==> src/rtl/multi_cycle_ctrl.sv <==
// Main sequencing FSM for the multi-cycle CPU datapath: FETCH/DECODE/EXEC/MEM/WB with a bounded memory wait.
// Optional CTRL_RETIRE_CNT_EN adds a 32-bit retired-instruction counter output.
//
// state  | meaning
// FETCH  | request instruction word, load IR and PC+4 on mem_ready
// DECODE | classify opcode, resolve j/jr/jal/jalr PC load
// EXEC   | branch resolve, ALU operation, address generation
// MEM    | data load/store, waits on mem_ready
// WB     | single-cycle register file write
// ERR    | illegal opcode or bus timeout, held until reset
module multi_cycle_ctrl #(
   parameter int WAIT_LIMIT = 16,
   parameter int WAIT_W     = 8
) (
   input  logic        clk,
   input  logic        rst_n,
   input  logic [5:0]  op,
   input  logic [4:0]  rt,
   input  logic [5:0]  funct,
   input  logic        mem_ready,
   output logic        pc_write,
   output logic        branch_en,
   output logic        ir_write,
   output logic        mem_req,
   output logic        mem_we,
   output logic        reg_write,
   output logic [1:0]  ext_op,
   output logic [1:0]  pc_src,
   output logic [1:0]  wb_sel,
   output logic [2:0]  state,
   output logic        illegal,
   output logic        bus_err
`ifdef CTRL_RETIRE_CNT_EN
   ,
   output logic [31:0] retired
`endif
);

   typedef enum logic [2:0] {
      S_FETCH  = 3'd0,
      S_DECODE = 3'd1,
      S_EXEC   = 3'd2,
      S_MEM    = 3'd3,
      S_WB     = 3'd4,
      S_ERR    = 3'd7
   } state_t;

   typedef enum logic [3:0] {
      C_ALU, C_LOAD, C_STORE, C_BRANCH, C_J, C_JR, C_JAL, C_JALR, C_ILL
   } cls_t;

   localparam logic [1:0] EXT_Z   = 2'b00;
   localparam logic [1:0] EXT_S   = 2'b01;
   localparam logic [1:0] EXT_LUI = 2'b10;
   localparam logic [WAIT_W-1:0] WAIT_TC = WAIT_W'(WAIT_LIMIT - 1);

   state_t            state_q;
   state_t            state_nxt;
   cls_t              cls;
   logic [1:0]        ext_d;
   logic [WAIT_W-1:0] wait_cnt;
   logic              wait_tc;
   logic              wait_hit;

   always_comb begin
      cls   = C_ILL;
      ext_d = EXT_Z;
      case (op)
         6'h00: begin
            case (funct)
               6'h00, 6'h02, 6'h04, 6'h06, 6'h21, 6'h23,
               6'h24, 6'h25, 6'h26, 6'h27, 6'h2B: cls = C_ALU;
               6'h03, 6'h07, 6'h2A: begin cls = C_ALU; ext_d = EXT_S; end
               6'h08: cls = C_JR;
               6'h09: cls = C_JALR;
               default: cls = C_ILL;
            endcase
         end
         6'h01: begin
            if (rt == 5'd0 || rt == 5'd1) begin
               cls   = C_BRANCH;
               ext_d = EXT_S;
            end
         end
         6'h02: cls = C_J;
         6'h03: cls = C_JAL;
         6'h04, 6'h05, 6'h06, 6'h07: begin cls = C_BRANCH; ext_d = EXT_S; end
         6'h09, 6'h0A: begin cls = C_ALU; ext_d = EXT_S; end
         6'h0B, 6'h0C, 6'h0D, 6'h0E: cls = C_ALU;
         6'h0F: begin cls = C_ALU; ext_d = EXT_LUI; end
         6'h20, 6'h23: begin cls = C_LOAD; ext_d = EXT_S; end
         6'h24: cls = C_LOAD;
         6'h28, 6'h2B: begin cls = C_STORE; ext_d = EXT_S; end
         default: cls = C_ILL;
      endcase
   end

   assign wait_tc  = !mem_ready && (wait_cnt == WAIT_TC);
   assign wait_hit = mem_req && wait_tc;

   always_comb begin
      state_nxt = state_q;
      case (state_q)
         S_FETCH:  if (mem_ready) state_nxt = S_DECODE;
                   else if (wait_hit) state_nxt = S_ERR;
         S_DECODE: begin
            case (cls)
               C_J, C_JR:     state_nxt = S_FETCH;
               C_JAL, C_JALR: state_nxt = S_WB;
               C_ILL:         state_nxt = S_ERR;
               default:       state_nxt = S_EXEC;
            endcase
         end
         S_EXEC: begin
            case (cls)
               C_BRANCH:       state_nxt = S_FETCH;
               C_LOAD, C_STORE: state_nxt = S_MEM;
               default:        state_nxt = S_WB;
            endcase
         end
         S_MEM:    if (mem_ready) state_nxt = (cls == C_STORE) ? S_FETCH : S_WB;
                   else if (wait_hit) state_nxt = S_ERR;
         S_WB:     state_nxt = S_FETCH;
         S_ERR:    state_nxt = S_ERR;
         default:  state_nxt = S_FETCH;
      endcase
   end

   always_ff @(posedge clk or negedge rst_n) begin
      if (!rst_n) begin
         state_q  <= S_FETCH;
         wait_cnt <= '0;
         illegal  <= 1'b0;
         bus_err  <= 1'b0;
      end else begin
         state_q <= state_nxt;
         if (mem_req && !mem_ready && state_nxt == state_q)
            wait_cnt <= wait_cnt + 1'b1;
         else
            wait_cnt <= '0;
         if (state_q == S_DECODE && cls == C_ILL)
            illegal <= 1'b1;
         if (wait_hit)
            bus_err <= 1'b1;
      end
   end

`ifdef CTRL_RETIRE_CNT_EN
   logic retire_evt;
   assign retire_evt = (state_q == S_DECODE && (cls == C_J || cls == C_JR))
                    || (state_q == S_EXEC && cls == C_BRANCH)
                    || (state_q == S_MEM && cls == C_STORE && mem_ready)
                    || (state_q == S_WB);

   always_ff @(posedge clk or negedge rst_n) begin
      if (!rst_n)
         retired <= '0;
      else if (retire_evt)
         retired <= retired + 32'd1;
   end
`endif

   // Outputs decode straight from state so an async reset lands on FETCH values at once.
   always_comb begin
      pc_write  = 1'b0;
      branch_en = 1'b0;
      ir_write  = 1'b0;
      mem_req   = 1'b0;
      mem_we    = 1'b0;
      reg_write = 1'b0;
      ext_op    = EXT_Z;
      pc_src    = 2'b00;
      wb_sel    = 2'b00;
      case (state_q)
         S_FETCH: begin
            mem_req = 1'b1;
            if (mem_ready) begin
               ir_write = 1'b1;
               pc_write = 1'b1;
            end
         end
         S_DECODE: begin
            ext_op = ext_d;
            case (cls)
               C_J, C_JAL:   begin pc_write = 1'b1; pc_src = 2'b10; end
               C_JR, C_JALR: begin pc_write = 1'b1; pc_src = 2'b11; end
               default: ;
            endcase
         end
         S_EXEC: begin
            ext_op = ext_d;
            if (cls == C_BRANCH) begin
               branch_en = 1'b1;
               pc_src    = 2'b01;
            end
         end
         S_MEM: begin
            ext_op  = ext_d;
            mem_req = 1'b1;
            mem_we  = (cls == C_STORE) && !wait_tc;
         end
         S_WB: begin
            ext_op    = ext_d;
            reg_write = 1'b1;
            if (cls == C_LOAD)
               wb_sel = 2'b01;
            else if (cls == C_JAL || cls == C_JALR)
               wb_sel = 2'b10;
         end
         default: ;
      endcase
   end

   assign state = state_q;

endmodule

==> config.mk <==
export PLATFORM = asap7
export DESIGN_NAME = multi_cycle_ctrl
export DESIGN_NICKNAME = d
export VERILOG_FILES = /design/src/rtl/multi_cycle_ctrl.sv
export SDC_FILE = /design/constraint.sdc
export NUM_CORES = 1
export LEC_CHECK = 0
export ABC_CLOCK_PERIOD_IN_PS = 240
export BUFFER_PORTS_ARGS = -buffer_cell BUFx4_ASAP7_75t_R
export CAP_MARGIN = 25
export CORE_MARGIN = 1
export CORE_UTILIZATION = 53
export CORNER = BC
export DETAILED_ROUTE_END_ITERATION = 12
export GPL_ROUTABILITY_DRIVEN = 0
export PLACE_DENSITY = 0.81
export RECOVER_POWER = 25
export SKIP_LAST_GASP = 1
export SLEW_MARGIN = 20
export SYNTH_ARGS = -nofsm -noshare
export SYNTH_HDL_FRONTEND = slang
export SYNTH_SLANG_ARGS = --single-unit
==> constraint.sdc <==
# times in ps, capacitances in fF
create_clock -name clk -period 240 [get_ports clk]
set_clock_uncertainty 5 [all_clocks]
set_input_delay 36 -clock clk [delete_from_list [all_inputs] [get_ports clk]]
set_output_delay 36 -clock clk [all_outputs]
set_load 0.5 [all_outputs]
==> asap7_excerpts/config.mk <==
# Excerpt of asap7/config.mk
# The design's config.mk overrides what is set with ?=.
export DONT_USE_CELLS          = *x1p*_ASAP7* *xp*_ASAP7*
export DONT_USE_CELLS          += SDF* ICG*
export IO_PLACER_H             ?= M4
export IO_PLACER_V             ?= M5
export PLACE_DENSITY ?= 0.60
export MIN_ROUTING_LAYER       ?= M2
export MIN_CLK_ROUTING_LAYER   ?= M4
export MAX_ROUTING_LAYER       ?= M7
==> asap7_excerpts/tech.lef <==
# Excerpt of asap7/lef/asap7_tech_1x_201209.lef
LAYER M2
  TYPE ROUTING ;
  DIRECTION HORIZONTAL ;
  WIDTH 0.018 ;
  PITCH 0.045 0.036 ;
END M2
LAYER M3
  TYPE ROUTING ;
  DIRECTION VERTICAL ;
  PITCH 0.036 ;
  WIDTH 0.018 ;
END M3
LAYER M4
  TYPE ROUTING ;
  DIRECTION HORIZONTAL ;
  PITCH 0.048 ;
  WIDTH 0.024 ;
END M4
LAYER M5
  TYPE ROUTING ;
  DIRECTION VERTICAL ;
  PITCH 0.048 ;
  WIDTH 0.024 ;
END M5
LAYER M6
  TYPE ROUTING ;
  DIRECTION HORIZONTAL ;
  PITCH 0.064 ;
  WIDTH 0.032 ;
END M6
LAYER M7
  TYPE ROUTING ;
  DIRECTION VERTICAL ;
  PITCH 0.064 ;
  WIDTH 0.032 ;
  TYPE ROUTING ;
  DIRECTION VERTICAL ;
END M7
# Excerpt of asap7/lef/asap7sc7p5t_28_R_1x_220121a.lef
SITE asap7sc7p5t
  CLASS CORE ;
  SIZE 0.054 BY 0.270 ;
END asap7sc7p5t
==> asap7_excerpts/setRC.tcl <==
# Excerpt of asap7/setRC.tcl
# Resistance in kohm and capacitance in fF, per um of wire. Final timing uses extracted values instead.
set_layer_rc -layer M2 -resistance 4.62311E-02 -capacitance 1.84542E-01
set_layer_rc -layer M3 -resistance 3.63251E-02 -capacitance 1.53955E-01
set_layer_rc -layer M4 -resistance 2.03083E-02 -capacitance 1.89434E-01
set_layer_rc -layer M5 -resistance 1.93005E-02 -capacitance 1.71593E-01
set_layer_rc -layer M6 -resistance 1.18619E-02 -capacitance 1.76146E-01
set_layer_rc -layer M7 -resistance 1.25311E-02 -capacitance 1.47030E-01
set_wire_rc -signal -resistance 3.23151E-02 -capacitance 1.73323E-01
set_wire_rc -clock -resistance 5.13971E-02 -capacitance 1.44549E-01
==> asap7_excerpts/cells.lib <==
/* Parts of the Liberty data used for synthesis and timing (excerpt, values as in the source). It
   holds, for a selection of cell families, the type with the most total area after synthesis (run
   1). Some cells of the worst setup path after layout (run 1) are included. Delay tables are given
   for some arcs of that path, cut to the rows and columns near its slews and loads. Further tables
   are examples, with their first few index points only. All files have the units and conditions of
   the first. Everything else is left out. */
/* asap7/lib/NLDM/asap7sc7p5t_AO_RVT_FF_nldm_211120.lib.gz */
library (asap7sc7p5t_AO_RVT_FF_nldm_211120) {
  delay_model : table_lookup;
  capacitive_load_unit (1,ff);
  leakage_power_unit : "1pW";
  time_unit : "1ps";
  voltage_unit : "1V";
  nom_temperature : 0;
  nom_voltage : 0.77;
  operating_conditions (PVT_0P77V_0C) {
    process : 1;
    temperature : 0;
    voltage : 0.77;
  }
  cell (AO21x1_ASAP7_75t_R) {
    area : 0.08748;
    leakage_power () {
      value : 82.0151;
    }
    pin (Y) {
      direction : output;
      function : "(A1 * A2) + (B)";
    }
    pin (A1) {
      direction : input;
      capacitance : 0.620008;
      rise_capacitance : 0.620008;
      fall_capacitance : 0.611597;
    }
    pin (A2) {
      direction : input;
      capacitance : 0.634173;
      rise_capacitance : 0.634173;
      fall_capacitance : 0.634001;
    }
    pin (B) {
      direction : input;
      capacitance : 0.634463;
      rise_capacitance : 0.626818;
      fall_capacitance : 0.634463;
    }
  }
}
/* asap7/lib/NLDM/asap7sc7p5t_INVBUF_RVT_FF_nldm_220122.lib.gz */
library (asap7sc7p5t_INVBUF_RVT_FF_nldm_211120) {
  lu_table_template (delay_template_7x7_x1) {
    variable_1 : input_net_transition;
    variable_2 : total_output_net_capacitance;
  }
  power_lut_template (power_template_7x7_x1) {
    variable_1 : input_transition_time;
    variable_2 : total_output_net_capacitance;
  }
  cell (BUFx4_ASAP7_75t_R) {
    area : 0.10206;
    pin (Y) {
      direction : output;
      function : "A";
      timing () {
        related_pin : "A";
        timing_sense : positive_unate;
        timing_type : combinational;
        cell_fall (delay_template_7x7_x1) {
          index_1 ("5, 10");
          index_2 ("2.88, 5.76, 11.52");
          values ( \
            "18.9473, 21.5124, 25.7711", \
            "20.4529, 23.065, 27.3391" \
          );
        }
      }
    }
    pin (A) {
      direction : input;
      capacitance : 0.581966;
      rise_capacitance : 0.581966;
      fall_capacitance : 0.581489;
    }
  }
  cell (INVx1_ASAP7_75t_R) {
    area : 0.04374;
    leakage_power () {
      value : 32.6162;
    }
    pin (Y) {
      direction : output;
      function : "!A";
      internal_power () {
        related_pin : "A";
        rise_power (power_template_7x7_x1) {
          index_1 ("5, 10");
          index_2 ("0.72, 1.44");
          values ( \
            "0.156114, 0.160783", \
            "0.150311, 0.153121" \
          );
        }
      }
    }
    pin (A) {
      direction : input;
      capacitance : 0.683716;
      rise_capacitance : 0.683678;
      fall_capacitance : 0.683716;
    }
  }
}
/* asap7/lib/NLDM/asap7sc7p5t_SIMPLE_RVT_FF_nldm_211120.lib.gz */
library (asap7sc7p5t_SIMPLE_RVT_FF_nldm_250407) {
  lu_table_template (delay_template_7x7) {
    variable_1 : input_net_transition;
    variable_2 : total_output_net_capacitance;
  }
  cell (AND2x2_ASAP7_75t_R) {
    area : 0.08748;
    cell_leakage_power : 91.3895;
    leakage_power () {
      value : 91.3895;
    }
    pin (Y) {
      direction : output;
      function : "(A * B)";
    }
    pin (A) {
      direction : input;
      capacitance : 0.565527;
      rise_capacitance : 0.565527;
      fall_capacitance : 0.554236;
    }
    pin (B) {
      direction : input;
      capacitance : 0.577011;
      rise_capacitance : 0.576139;
      fall_capacitance : 0.577011;
    }
  }
  cell (AND4x1_ASAP7_75t_R) {
    area : 0.10206;
    pin (Y) {
      direction : output;
      function : "(A * B * C * D)";
      timing () {
        related_pin : "C";
        timing_sense : positive_unate;
        timing_type : combinational;
        cell_fall (delay_template_7x7) {
          index_1 ("10, 20, 40, 80");
          index_2 ("0.72, 1.44, 2.88");
          values ( \
            "13.2282, 15.187, 18.7223", \
            "16.1292, 18.114, 21.6733", \
            "20.1537, 22.2116, 25.8396", \
            "25.5857, 27.7904, 31.5001" \
          );
        }
      }
    }
    pin (A) {
      direction : input;
      capacitance : 0.65759;
      rise_capacitance : 0.656388;
      fall_capacitance : 0.65759;
    }
    pin (B) {
      direction : input;
      capacitance : 0.613859;
      rise_capacitance : 0.613859;
      fall_capacitance : 0.603316;
    }
    pin (C) {
      direction : input;
      capacitance : 0.612111;
      rise_capacitance : 0.612111;
      fall_capacitance : 0.600632;
    }
    pin (D) {
      direction : input;
      capacitance : 0.630056;
      rise_capacitance : 0.630056;
      fall_capacitance : 0.617848;
    }
  }
  cell (OR4x1_ASAP7_75t_R) {
    area : 0.10206;
    cell_leakage_power : 68.2901;
    leakage_power () {
      value : 68.2901;
    }
    pin (Y) {
      direction : output;
      function : "(A) + (B) + (C) + (D)";
      timing () {
        related_pin : "A";
        timing_sense : positive_unate;
        timing_type : combinational;
        cell_fall (delay_template_7x7) {
          index_1 ("10, 20, 40");
          index_2 ("2.88, 5.76, 11.52");
          values ( \
            "30.3266, 38.2458, 52.3677", \
            "33.0125, 40.9382, 55.0602", \
            "38.0753, 46.0905, 60.2347" \
          );
        }
      }
      timing () {
        related_pin : "B";
        timing_sense : positive_unate;
        timing_type : combinational;
        cell_fall (delay_template_7x7) {
          index_1 ("10, 20, 40, 80");
          index_2 ("0.72, 1.44, 2.88");
          values ( \
            "24.6858, 27.5613, 32.2623", \
            "26.8262, 29.6945, 34.3977", \
            "30.6761, 33.656, 38.4304", \
            "36.7553, 39.7957, 44.6894" \
          );
        }
      }
    }
    pin (A) {
      direction : input;
      capacitance : 0.65693;
      rise_capacitance : 0.65693;
      fall_capacitance : 0.65538;
    }
    pin (B) {
      direction : input;
      capacitance : 0.613645;
      rise_capacitance : 0.602144;
      fall_capacitance : 0.613645;
    }
    pin (C) {
      direction : input;
      capacitance : 0.612334;
      rise_capacitance : 0.599666;
      fall_capacitance : 0.612334;
    }
    pin (D) {
      direction : input;
      capacitance : 0.630443;
      rise_capacitance : 0.61667;
      fall_capacitance : 0.630443;
    }
  }
}
/* asap7/lib/NLDM/asap7sc7p5t_SEQ_RVT_FF_nldm_220123.lib */
library (asap7sc7p5t_SEQ_RVT_FF_nldm_220123) {
  lu_table_template (delay_template_7x7) {
    variable_1 : input_net_transition;
    variable_2 : total_output_net_capacitance;
  }
  power_lut_template (passive_power_template_7x1) {
    variable_1 : input_transition_time;
  }
  cell (DFFASRHQNx1_ASAP7_75t_R) {
    area : 0.37908;
    leakage_power () {
      value : 190.671;
    }
    pin (QN) {
      direction : output;
      function : "IQN";
      timing () {
        related_pin : "CLK";
        timing_sense : non_unate;
        timing_type : rising_edge;
        cell_fall (delay_template_7x7) {
          index_1 ("5, 10, 20");
          index_2 ("1.44, 2.88, 5.76");
          values ( \
            "40.4407, 46.7566, 56.3899", \
            "41.9779, 48.2945, 57.9249", \
            "44.7739, 51.0991, 60.73" \
          );
        }
      }
    }
    pin (CLK) {
      direction : input;
      capacitance : 0.503152;
      rise_capacitance : 0.503152;
      fall_capacitance : 0.502958;
      internal_power () {
        when : "(!D * !RESETN * !SETN * !QN)";
        rise_power (passive_power_template_7x1) {
          index_1 ("5, 10");
          values ( \
            "0.3345, 0.32966" \
          );
        }
      }
    }
    pin (D) {
      direction : input;
      capacitance : 0.623429;
      rise_capacitance : 0.623429;
      fall_capacitance : 0.620511;
    }
    pin (RESETN) {
      direction : input;
      capacitance : 0.802909;
      rise_capacitance : 0.802909;
      fall_capacitance : 0.800303;
    }
    pin (SETN) {
      direction : input;
      capacitance : 1.16446;
      rise_capacitance : 1.16211;
      fall_capacitance : 1.16446;
    }
    ff (IQN,IQNN) {
      clear : "!SETN";
      clocked_on : "CLK";
      next_state : "!D";
      preset : "!RESETN";
    }
  }
}
After elaboration in Yosys (flattened, before gate mapping)
Cells that the tools add are included.

cells by class
  add/sub/neg operators = 1
  eq/ne operators = 50
  multiplexer cells = 30
  reduce and logical (&&, ||, !) cells = 29

operators by type and width
  kind                   number
  $eq A6 B6 Y1 const B   13
  $eq A6 B4 Y1 const B   9
  $eq A6 B3 Y1 const B   7
  $pmux W4 S8            1
  $eq A6 B2 Y1 const B   4
  $eq A4 B3 Y1 const B   4
  $pmux W3 S5            1
  $reduce_or A14 Y1      1
  $reduce_or A2 Y1       7
  $logic_not A6 Y1       2
  $mux W3                4
  $pmux W4 S3            1
  $reduce_or A4 Y1       3
  $mux W1                11
  $reduce_or A10 Y1      1
  $pmux W3 S3            1
  $add A8 B1 Y8 const B  1
  $eq A4 B2 Y1 const B   2
  $eq A8 B4 Y1 const B   1
  $mux W2                4
  $mux W8                1
  $pmux W2 S2            2
  $pmux W2 S4            1
  $reduce_or A7 Y1       1
  17 further kinds       27

word-level totals
  bits in registers = 13
  input port bits = 20
  output and inout port bits = 17
  word-level logic and storage cells = 114

Depth between registers and ports, before layout
Gate-level depths: netlist (run 1).

  word-level depth = 11
  depth in mapped cells = 7
  gate-level depth less buffers = 6

Worst setup path after synthesis (run 1)
Ideal clock, no wire load.

  kind = in2out
  start point = input port op[2]
  end point = output port wb_sel[1]
  arrival time = 161.1 ps
  required time = 199.0 ps
  slack = 37.9 ps
  cell stages on the path = 6
  buffers on the path = 1
  cells stage by stage = BUFx3 > OR4x1 > OR3x1 > OA22x2 > OR3x1 > INVx1

on the way
  word-level cells in the longest chain between the ends = 8
  elaborated cells on any way between the ends = 32
  classes of those cells = eq/ne: 22; mux: 4; reduce/logical: 6

RTL lines
  element                                                   RTL line  source
  from (decl)                                               17        input logic [5:0] op,
  $eq A6 B4 Y1, or another cell as far along                68        case (op)
  $reduce_or A7 Y1 (no line), or another cell as far along  -
  $pmux W4 S8 (*)                                           68
  $eq A4 B3 Y1                                              207       else if (cls == C_JAL || cls == C_JALR)
  $logic_or A1 B1 Y1                                        207
  $mux W2                                                   207
  $mux W2 (*)                                               205       if (cls == C_LOAD)
  $mux W2 (*)                                               174       case (state_q)
  to (decl)                                                 29        output logic [1:0] wb_sel,

Mark *: on every way between the ends. The rest lies on a longest branch, timed or not.

Worst setup path after layout (run 1)
  start point = register wait_cnt[2]
  end point = output port mem_we

on the way
  word-level cells in the longest chain between the ends = 5

RTL lines
  element                 RTL line  source
  from (decl)             61        logic [WAIT_W-1:0] wait_cnt;
  from (signal assigned)  138       wait_cnt <= wait_cnt + 1'b1;
  $eq A8 B4 Y1            98        assign wait_tc = !mem_ready && (wait_cnt == WAIT_TC);
  $logic_and A1 B1 Y1     98
  $logic_not A1 Y1        200       mem_we = (cls == C_STORE) && !wait_tc;
  $logic_and A1 B1 Y1     200
  $mux W1                 174
  to (decl)               25        output logic mem_we,

No other way between the ends.

Cells and area after synthesis (run 1), for the excerpt's cell types
instances and area
  cell                           number  total area (sq um)
  DFFASRHQNx1                    13      4.928
  INVx1                          23      1.006
  OR4x1                          9       0.919
  AND2x2                         10      0.875
  AO21x1                         10      0.875
  AND4x1                         6       0.612
  types not in the excerpt (27)  76      8.004
  all cells                      147     17.219

Worst setup path after layout (run 1), arc by arc
With extracted wires. A load is pins plus wire; the timer also models wire resistance, so a delay can differ from the table's value at that load.

launch
  kind = reg2out
  launch clock arrival = 30.1 ps

arc by arc
  cell         timing arc  edges         input wire delay (ps)  slew at the input (ps)  fanout  output load (fF)  cell delay (ps)
  DFFASRHQNx1  CLK to QN   rise to fall  0.0                    16.7                    3       2.96              50.4
  OR4x1        A to Y      fall to fall  0.2                    27.5                    5       4.90              40.0
  OR4x1        B to Y      fall to fall  1.0                    32.7                    3       2.86              36.7
  AND4x1       C to Y      fall to fall  0.3                    21.5                    1       0.65              16.2
  BUFx4        A to Y      fall to fall  0.1                    6.2                     1       0.65              17.3

end of the path
  arrival time = 192.4 ps
  required time = 199.0 ps
  slack = 6.6 ps

==> impl_metrics.toml, run 1 <==
[outcome]
status = "completed"

[setup_path]
path_cells = "OR4x1, OR4x1, AND4x1, BUFx4"
crit_required_ps = 199
r2r-start = "wait_cnt[2]$_DFF_PN0_"
cpMostUsedCell = "OR4x1"
critPathCaptureType = "output port"
r2r_setup_slack_ps = 35
slowest_stage = "DFFASRHQNx1"
crit_type = "register to output port"
reg2reg_depth = 6
critPathLaunchType = "register"
worst-endpoint-arrival_ps = 192
critPathMaxFanout = 5
cpPeakStageDelay_ps = 50
r2r-end = "wait_cnt[4]$_DFF_PN0_"

[floorplan]
chipWidth_um = 7.70
start_util_pct = 56.2
rows = 20
io_pins = 37
die-area_um2 = 59.3
die_y_um = 7.70
core_um2 = 30.6

[logic_synthesis]
synth_fa_ha_area_share_pct = 0
yosys_warnings = 1
ys_ff_latch = 13
synth_simple_gate_area_share_pct = 39.0
synthXorXnorAreaFrac_pct = 4.74
syn_area_um2 = 17.2
ys_seq_area_share_pct = 28.6
synth_cells = 147
synth_compound_area_share_pct = 18.9
synth_cell_types = 33
avgSynthCellArea_um2 = 0.117
synth_comb_area_leader = "simple AND/OR/NAND/NOR gates"

[global_routing]
gr-usage-all-layers_pct = 7.55
grt_pass1_wl_um = 596
first_global_vias = 1469
grt-ovfl-total = 0
grt_max_degree = 14

[placed_design]
pre_cts_ws_ps = 18.6
portBuffers = 35
dpl.hpwl_um = 307
dp.cells = 233

[clock_network]
cts_buffer_depth = 2
clk_latency_ps = 31
cts_sinks = 13
cts_resized = 0
cts_max_level = 1
clock-root-buffer = "BUFx2"
cts_buffers = 3
path_clk_slew_ps = 17
cts_tree = "built"

[layout]
diodes = 0
drive_gt1_share_pct = 38.5
fillers = 180
fin_cells = 240
syn_to_final_growth_pct = 32.9
final_nets = 221

[timing]
layout_setup_ws_ps = 6.62
timing.final.crit_share_pct = 97.2
clock.fmax_mhz = 4280
tns_ps = 0
worst_pin_slew_ps = 42.7
period_needed_ps = 233
relSlewSlack_pct = 86.6
finalHoldViolations = 0
slew_viol_final = 0
setup_viol_count_final = 0
rsz0062_at_grt = "no"

[power]
power_density_nw_per_um2 = 17500
p_total_uw = 400
power.leakage_nw = 13.2
ir_drop_mv = 12.4

[min_path]
hp-class = "primary input to asynchronous set/reset pin"

[drt]
wl_per_cell_um = 1.52
drc_errors = 0
antenna_left = 0
num_vias = 1502
totalWireLength_um = 365
avgViaCountPerCell = 6.26
drt_first_pass_iters = 2
first_iter_violations = 26

[job]
cap_viol_max_count = 0
==> cells in the mapped netlist (all sizes together) <==
| master | number | area, µm² |
|---|---|---|
| AO221 | 1 | 0.146 |
| NAND3 | 1 | 0.160 |
| OR4 | 9 | 0.919 |
| OR5 | 2 | 0.233 |
| NOR3 | 1 | 0.160 |
| AND4 | 7 | 0.729 |
| AOI21 | 2 | 0.233 |
| BUF | 5 | 0.452 |
| OA211 | 2 | 0.233 |
| XOR2 | 4 | 0.656 |
| TIEHI | 1 | 0.0437 |
| OAI21 | 3 | 0.350 |
| OA33 | 1 | 0.146 |
| AO21 | 10 | 0.875 |
| DFFASRHQN | 13 | 4.93 |
| AND2 | 10 | 0.875 |
| OAI22 | 2 | 0.292 |
| AOI22 | 1 | 0.146 |
| NAND2 | 9 | 0.787 |
| NOR2 | 8 | 0.758 |
| OR2 | 6 | 0.525 |
| INV | 23 | 1.01 |
| AND3 | 8 | 0.700 |
| OA22 | 1 | 0.146 |
| XNOR2 | 1 | 0.160 |
| AOI211 | 1 | 0.175 |
| OR3 | 10 | 0.875 |
| OA21 | 5 | 0.510 |
==> placed cells by master, fill, tap and decap left out <==
master | Yosys | layout
NAND3x1 | 1 | 1
TIEHIx1 | 1 | 13
OA211x2 | 2 | 2
OA21x2 | 5 | 5
NOR2x2 | 1 | 1
INVx1 | 23 | 23
OR4x1 | 9 | 9
OAI22x1 | 2 | 2
AND2x2 | 10 | 10
BUFx3 | 1 | 6
AOI211x1 | 1 | 1
XOR2x1 | 1 | 1
OR2x2 | 6 | 6
NAND2x1 | 9 | 9
BUFx4 | 0 | 34
AO21x1 | 10 | 10
NOR3x1 | 1 | 1
XOR2x2 | 3 | 3
OAI21x1 | 3 | 3
OA33x2 | 1 | 1
AND3x1 | 8 | 8
NOR2x1 | 7 | 7
AND4x1 | 6 | 6
OA22x2 | 1 | 1
OR5x1 | 2 | 2
AO221x1 | 1 | 1
AOI22x1 | 1 | 1
DFFASRHQNx1 | 13 | 13
AOI21x1 | 2 | 2
XNOR2x2 | 1 | 1
AND4x2 | 1 | 1
OR3x1 | 10 | 10
BUFx2 | 3 | 6
==> power breakdown <==
group	switching (mW)	internal (mW)	leakage (nW)	total [mW]
clock network	0.0262	0.0222	0.174	0.0483
registers	0.0107	0.0768	1.38	0.0875
logic	0.126	0.138	11.7	0.264
==> registers in the layout (all words and copies together), names as in the netlist <==
signal / flops
illegal: 1
bus_err: 1
wait_cnt: 8
state: 3
==> cells by family after synthesis <==
group	Yosys count
AO/OA/AOI/OAI	29
XOR/XNOR	5
buffers and inverters	28
flip-flops	13
other	1
AND/OR/NAND/NOR	71
==> per-layer routing <==
layer	track usage (%)	wire, µm
M6	0	0
M5	1.66	14
M3	15.4	174
M4	3.60	44
M7	0	0
M2	16.0	131
==> worst max-delay path: cells and delay by family, from the launching register on <==
kind,cells,cell delay [ps]
DFF,1,50
buffers and inverters,1,17
and+or+nand+nor,3,93
==> repair_timing <==
action / in CTS / in global routing
gates cloned: 0 / 0
setup buffers: 1 / 1
hold buffers: 1 / 0
setup endpoints to repair: 1 / 1
hold endpoints to repair: 9 / 0
==> stage by stage <==
step / util [%] / area, µm² / hold slack (ps)
global placement: 73.1 / 22.4 / 40.8
global route: 74.8 / 22.9 / 14.2
CTS: 74.6 / 22.8 / 11.0
finish: 74.8 / 22.9 / 13.7
floorplan: - / 17.7 / 14.1
detailed placement: 73.1 / 22.4 / 40.7
==> worst max-delay path by stage <==
stage | start | to | slack [ps]
2_1_floorplan | op[2] | wb_sel[1] | 38
3_3_place_gp | rt[4] | pc_src[0] | 21
3_5_place_dp | rt[4] | pc_src[0] | 19
4_1_cts | wait_cnt[1]$_DFF_PN0_ | mem_we | 2
5_1_grt | wait_cnt[2]$_DFF_PN0_ | mem_we | 0.2
6_report | wait_cnt[2]$_DFF_PN0_ | mem_we | 7
==> cell type report <==
cell class	count	area, µm²	area share [%]
Multi-Input combinational cell	105	10.8	47.1
Sequential cell	13	4.93	21.5
Timing Repair Buffer	42	4.14	18.1
Tap cell	40	1.17	5.10
Inverter	23	1.01	4.39
Tie cell	13	0.569	2.48
Clock buffer	4	0.292	1.27
No activity file was read; power rests on OpenSTA's default activity.
==> run 2, diff against run 1 <==
Settings changed: ABC_AREA from default to 1, CORE_UTILIZATION 53 to 56, PLACE_DENSITY 0.81 to 0.82.
==> run 2 against run 1 <==
Compared with the run above: combinational power is 45% higher; largest power group unchanged; sequential share of layout area shrank 4.9 points; highest routed layer unchanged; cell count rose by 27%; first-iteration DRC count decreased by 73%; count of clock-buffer cells in the layout stayed put; cell area increased by 29%; clock power up 50%; hold slack got worse by 1.6 ps; sequential power is 7.1% lower; flip-flop and latch count unchanged; area after synthesis up 30%; power rose by 34%.
==> impl_metrics.toml, run 2 <==
[floorplan]
chipWidth_um = 8.33
die-area_um2 = 69.3
io_pins = 37
rows = 23
core_um2 = 38.9
start_util_pct = 57.6
die_y_um = 8.33

[setup_path]
r2r_setup_slack_ps = 9
r2r-start = "wait_cnt[1]$_DFF_PN0_"
slowest_stage = "DFFASRHQNx1"
worst-endpoint-arrival_ps = 194
cpPeakStageDelay_ps = 52
critPathLaunchType = "register"
crit_type = "register to output port"
reg2reg_depth = 10
path_cells = "BUFx6f, INVx4, OR3x2, INVx2, OR4x1, AND4x1, BUFx4"
crit_required_ps = 199
r2r-end = "wait_cnt[0]$_DFF_PN0_"
critPathMaxFanout = 4
critPathCaptureType = "output port"

[logic_synthesis]
dominantRegCellSynth = "DFFASRHQNx1"
synth_top_area_share_pct = 22.0
ys_top_cells_by_area = "DFFASRHQNx1, NAND2x1, NOR2x1, NOR3x1, INVx1"
syn_area_um2 = 22.4
ys_top_cells_by_count = "INVx1, NAND2x1, NOR2x1"
yosysMostFrequentCell = "INVx1"
ys_ff_latch = 13
async_reset_ff_share_pct = 100
ys_seq_area_share_pct = 22.0
yosys_warnings = 1
yosys.area.top_type = "DFFASRHQNx1"
synth_cells = 194
avgSynthCellArea_um2 = 0.116
synth_cell_types = 30

[global_routing]
grt_pass1_wl_um = 689
grt_max_degree = 14
grt-ovfl-total = 0
gr-usage-all-layers_pct = 7.65
busiest_layer = "M3"
use_m4_pct = 2.38
first_global_vias = 1710
use_m2_pct = 15.5
grt_util_m3_pct = 16.7

[layout]
largest_reg_flops = 8
drive_gt1_share_pct = 35.1
multi_input_area_um2 = 15.3
final_nets = 280
fin_cells = 305
final_common_cell = "BUFx4"
regMostFlops = "wait_cnt"
diodes = 0
syn_to_final_growth_pct = 32.1
layout_common_cells = "BUFx4, INVx1, NAND2x1, NOR2x1, BUFx3"
fillers = 186
ff_latch_area_um2 = 4.93
post-route-util_pct = 76.1

[timing]
rsz0062_at_grt = "yes"
relSlewSlack_pct = 86.3
period_needed_ps = 235
whs_ps = 12.0
timing.final.crit_share_pct = 97.7
worst_pin_slew_ps = 43.7
clock.fmax_mhz = 4260
setup_viol_count_final = 0
slew_viol_final = 0
finalHoldViolations = 0

[clock_network]
clk_latency_ps = 31
clock-root-buffer = "BUFx2"
cts_buffer_depth = 2
cts_tree = "built"
path_clk_slew_ps = 19
cts_max_level = 1
cts_buffers = 3
cts_sinks = 13

[drt]
drc_errors = 0
drt_first_pass_iters = 3
wl_per_cell_um = 1.28
first_iter_violations = 7
num_vias = 1740
avgViaCountPerCell = 5.70
totalWireLength_um = 390
antenna_left = 0

[placed_design]
dp.cells = 293
dpl.hpwl_um = 331
portBuffers = 35

[job]
cap_viol_max_count = 0

[min_path]
hp-class = "primary input to asynchronous set/reset pin"

[power]
power_density_nw_per_um2 = 18100
power.leakage_nw = 17.8
ir_drop_mv = 6.14
p_total_uw = 536

[outcome]
status = "completed"
## run 2: cell count changes in the layout (fill, tap and decap cells not counted), moves of 5 or more
cell and change:
AO21x1 -6, OR2x2 -5, NOR3x1 +11, BUFx3 +9, NAND2x1 +22, NAND2x2 +6, OR3x1 -10, OR4x1 -6
NAND3x1 +5, AOI21x1 +9, OAI21x1 +6, INVx1 +9, NOR2x1 +17
## run 2: cell type report
class	instances	area share, %
tie cells	13	1.92
well taps	46	4.53
repair buffers	53	17.7
multi-input cells	139	51.8
inverters	37	5.91
flip-flops and latches	13	16.6
clock buffers	4	1.53
## run 2: stage by stage
step | worst slack [ps] | area, µm² | setup TNS [ps]
final | 5.48 | 29.6 | 0
after global routing | -1.01 | 29.6 | -1.01
after CTS | 0.325 | 29.5 | 0
after detailed placement | 2.71 | 28.3 | 0
after global placement | 4.07 | 28.3 | 0
after floorplan | 23.7 | 22.9 | 0
## run 2: logic make-up after synthesis
| group | count (synthesis) | share of synthesized area (%) |
|---|---|---|
| simple gates | 105 | 49.7 |
| buf+inv | 41 | 9.75 |
| compound gates | 28 | 14.1 |
| flops | 13 | 22.0 |
| xor+xnor | 6 | 4.29 |
| other cells | 1 | 0.195 |
## run 2: critical path: cells and delay by family (launching register included)
kind / cells / cell delay (ps)
and+or+nand+nor: 3 / 59
DFF: 1 / 52
buffers and inverters: 4 / 49
## run 2: routing by layer
metal  wire length (µm)  up-vias
M7                    0        -
M5                   13        0
M6                    0        0
M3                  199       82
M1                    -      727
M2                  141      914
M4                   36       17
## run 2: where the power goes
part	switching [mW]	internal, mW
Combinational	0.205	0.178
Sequential	0.00938	0.0719
Clock	0.0275	0.0448
## run 2: how the worst max path moves through the flow
stage                                       end  slack [ps]  depth (start not counted)               start
after floorplan           wait_cnt[0]$_DFF_PN0_          24                         11  state[0]$_DFF_PN0_
after global placement    wait_cnt[1]$_DFF_PN0_           4                         12               op[3]
after detailed placement  wait_cnt[2]$_DFF_PN0_           3                         12               op[3]
after CTS                             ext_op[1]         0.3                          7  state[2]$_DFF_PN0_
after global routing                  ext_op[1]          -1                          7  state[2]$_DFF_PN0_
final                                 ext_op[1]           5                          7  state[2]$_DFF_PN0_
## run 2: repair_timing
item | CTS | global route
setup buffers | 5 | 2
pin swaps | 2 | 1
hold buffers | 1 | 0
endpoints found under the hold margin | 13 | 0
gates resized for setup | 7 | 1
endpoints found under the setup margin | 3 | 4
==> run 3, diff against run 2 <==
Settings changed: ABC_CLOCK_PERIOD_IN_PS 240 to 290, CORE_UTILIZATION 56 to 60, PLACE_DENSITY 0.82 to 0.9, SETUP_SLACK_MARGIN from default to 5.0.
Clock period 240 ps to 290 ps, I/O delays scaled along.
==> run 3 against run 2 <==
Compared with the run above: sequential share of layout area grew 1.2 points; setup slack gained 26 ps; utilization grew 0.82 points; via count shrank 7.0%; die area shrank 5.1%; first-iteration DRC count grew to 2.6 times the previous value; flip-flop and latch count is the same; hold slack lost 3.9 ps; count of clock-buffer cells in the layout is the same; critical endpoint is now ext_op[0].
==> impl_metrics.toml, run 3 (synthesis results as in run 2) <==
[setup_path]
r2r-start = "state[2]$_DFF_PN0_"
critPathMaxFanout = 6
r2r_setup_slack_ps = 43
worst-endpoint-arrival_ps = 210
reg2reg_depth = 10
critPathLaunchType = "register"
crit_required_ps = 242
crit_type = "register to output port"
r2r-end = "wait_cnt[5]$_DFF_PN0_"
critPathCaptureType = "output port"

[job]
cap_viol_max_count = 0

[global_routing]
grt_pass1_wl_um = 653
gr-usage-all-layers_pct = 7.52
grt_max_degree = 14
grt-ovfl-total = 0
first_global_vias = 1567

[clock_network]
clk_latency_ps = 31
cts_buffer_depth = 2
clock-root-buffer = "BUFx2"
cts_resized = 0
cts_sinks = 13
cts_buffers = 3
cts_max_level = 1
cts_tree = "built"
ctsHoldBuffers = 0
path_clk_slew_ps = 17
post-cts-setup-buffers = 0

[power]
pwr-share-comb_pct = 67.7
switchingPower_uw = 182
p_sw_share_pct = 50.1
p_seq_share_pct = 21.6
power.leakage_nw = 15.8
clockPowerShare_pct = 10.8
p_int_uw = 181
p_total_uw = 362
ir_drop_mv = 4.58
power_density_nw_per_um2 = 13100

[layout]
final_common_cell = "INVx1"
final_nets = 263
largest_reg_flops = 8
fin_cells = 286
layout_common_cells = "INVx1, BUFx4, NAND2x1, NOR2x1"
syn_to_final_growth_pct = 23.3
diodes = 0
regMostFlops = "wait_cnt"
drive_gt1_share_pct = 28.5

[floorplan]
die-area_um2 = 65.8
start_util_pct = 62.4
chipWidth_um = 8.11
die_y_um = 8.11
core_um2 = 35.9
io_pins = 37
rows = 22

[drt]
totalWireLength_um = 372
antenna_left = 0
num_vias = 1618
wl_per_cell_um = 1.30
avgViaCountPerCell = 5.66
drt_first_pass_iters = 2
first_iter_violations = 18
drc_errors = 0

[timing]
period_needed_ps = 258
relSlewSlack_pct = 74.8
layout_setup_ws_ps = 31.5
clock.fmax_mhz = 3870
timing.final.crit_share_pct = 89.1
finalHoldViolations = 0
setup_viol_count_final = 0
whs_ps = 8.15
slew_viol_final = 0
tns_ps = 0
worst_pin_slew_ps = 80.7
rsz0062_at_grt = "no"

[outcome]
status = "completed"

[placed_design]
dp.cells = 282
pre_cts_ws_ps = 29.0
dpl.hpwl_um = 338
portBuffers = 35

[min_path]
hp-class = "primary input to asynchronous set/reset pin"
## run 3: changes by cell type in the layout (fill, tap and decap cells not counted), moves of 2 or more
| cell | before | now |
|---|---|---|
| BUFx6f | 2 | 0 |
| BUFx3 | 15 | 1 |
| INVx2 | 3 | 1 |
| INVx1 | 32 | 35 |
## run 3: through the flow
stage | cell area, µm² | util (%)
2_1_floorplan | 22.9 | -
3_3_place_gp | 27.4 | 76.2
3_5_place_dp | 27.4 | 76.2
4_1_cts | 27.7 | 77.0
5_1_grt | 27.6 | 76.9
6_report | 27.6 | 76.9
## run 3: worst max-delay path by stage
stage,start,endpoint,slack [ps],cells past startpoint
after floorplan,op[0],wait_cnt[1]$_DFF_PN0_,68,10
after global placement,op[4],wait_cnt[0]$_DFF_PN0_,34,11
after detailed placement,op[5],wait_cnt[1]$_DFF_PN0_,29,11
after CTS,state[0]$_DFF_PN0_,ext_op[0],31,7
after global routing,state[0]$_DFF_PN0_,ext_op[0],21,7
final,state[0]$_DFF_PN0_,ext_op[0],32,7
## run 3: metal layers
metal | up-vias | part of all wire, % | GRT usage, % | wire, µm
M3 | 76 | 51 | 15.5 | 188
M1 | 693 | - | - | -
M5 | 0 | 3.5 | 2.03 | 13
M7 | - | 0 | 0 | 0
M4 | 19 | 8.6 | 2.81 | 32
M2 | 830 | 37 | 16.2 | 138
M6 | 0 | 0 | 0 | 0
## run 3: final cells by class
cell class,instances,area [µm²]
Sequential cell,13,4.93
Fill cell,202,8.28
Multi-Input combinational cell,139,15.3
Tie cell,13,0.569
Clock buffer,4,0.292
Timing Repair Buffer,36,3.63
Tap cell,44,1.28
Inverter,37,1.68
## run 3: worst max-delay path: stages, from the launching register on
cell and delay [ps]:
DFFASRHQNx1 58, NOR2x1 21, NAND2x1 19, INVx1 16, OR4x1 30, INVx1 9
AOI21x1 6, BUFx4 18
## run 3: power groups by stage
stage | combinational [mW] | clock [mW] | sequential, mW
after floorplan | 0.210 | 0 | 0.0728
after global placement | 0.246 | 0 | 0.0796
after detailed placement | 0.247 | 0 | 0.0797
after CTS | 0.248 | 0.0395 | 0.0783
after global routing | 0.257 | 0.0415 | 0.0792
final | 0.245 | 0.0390 | 0.0781
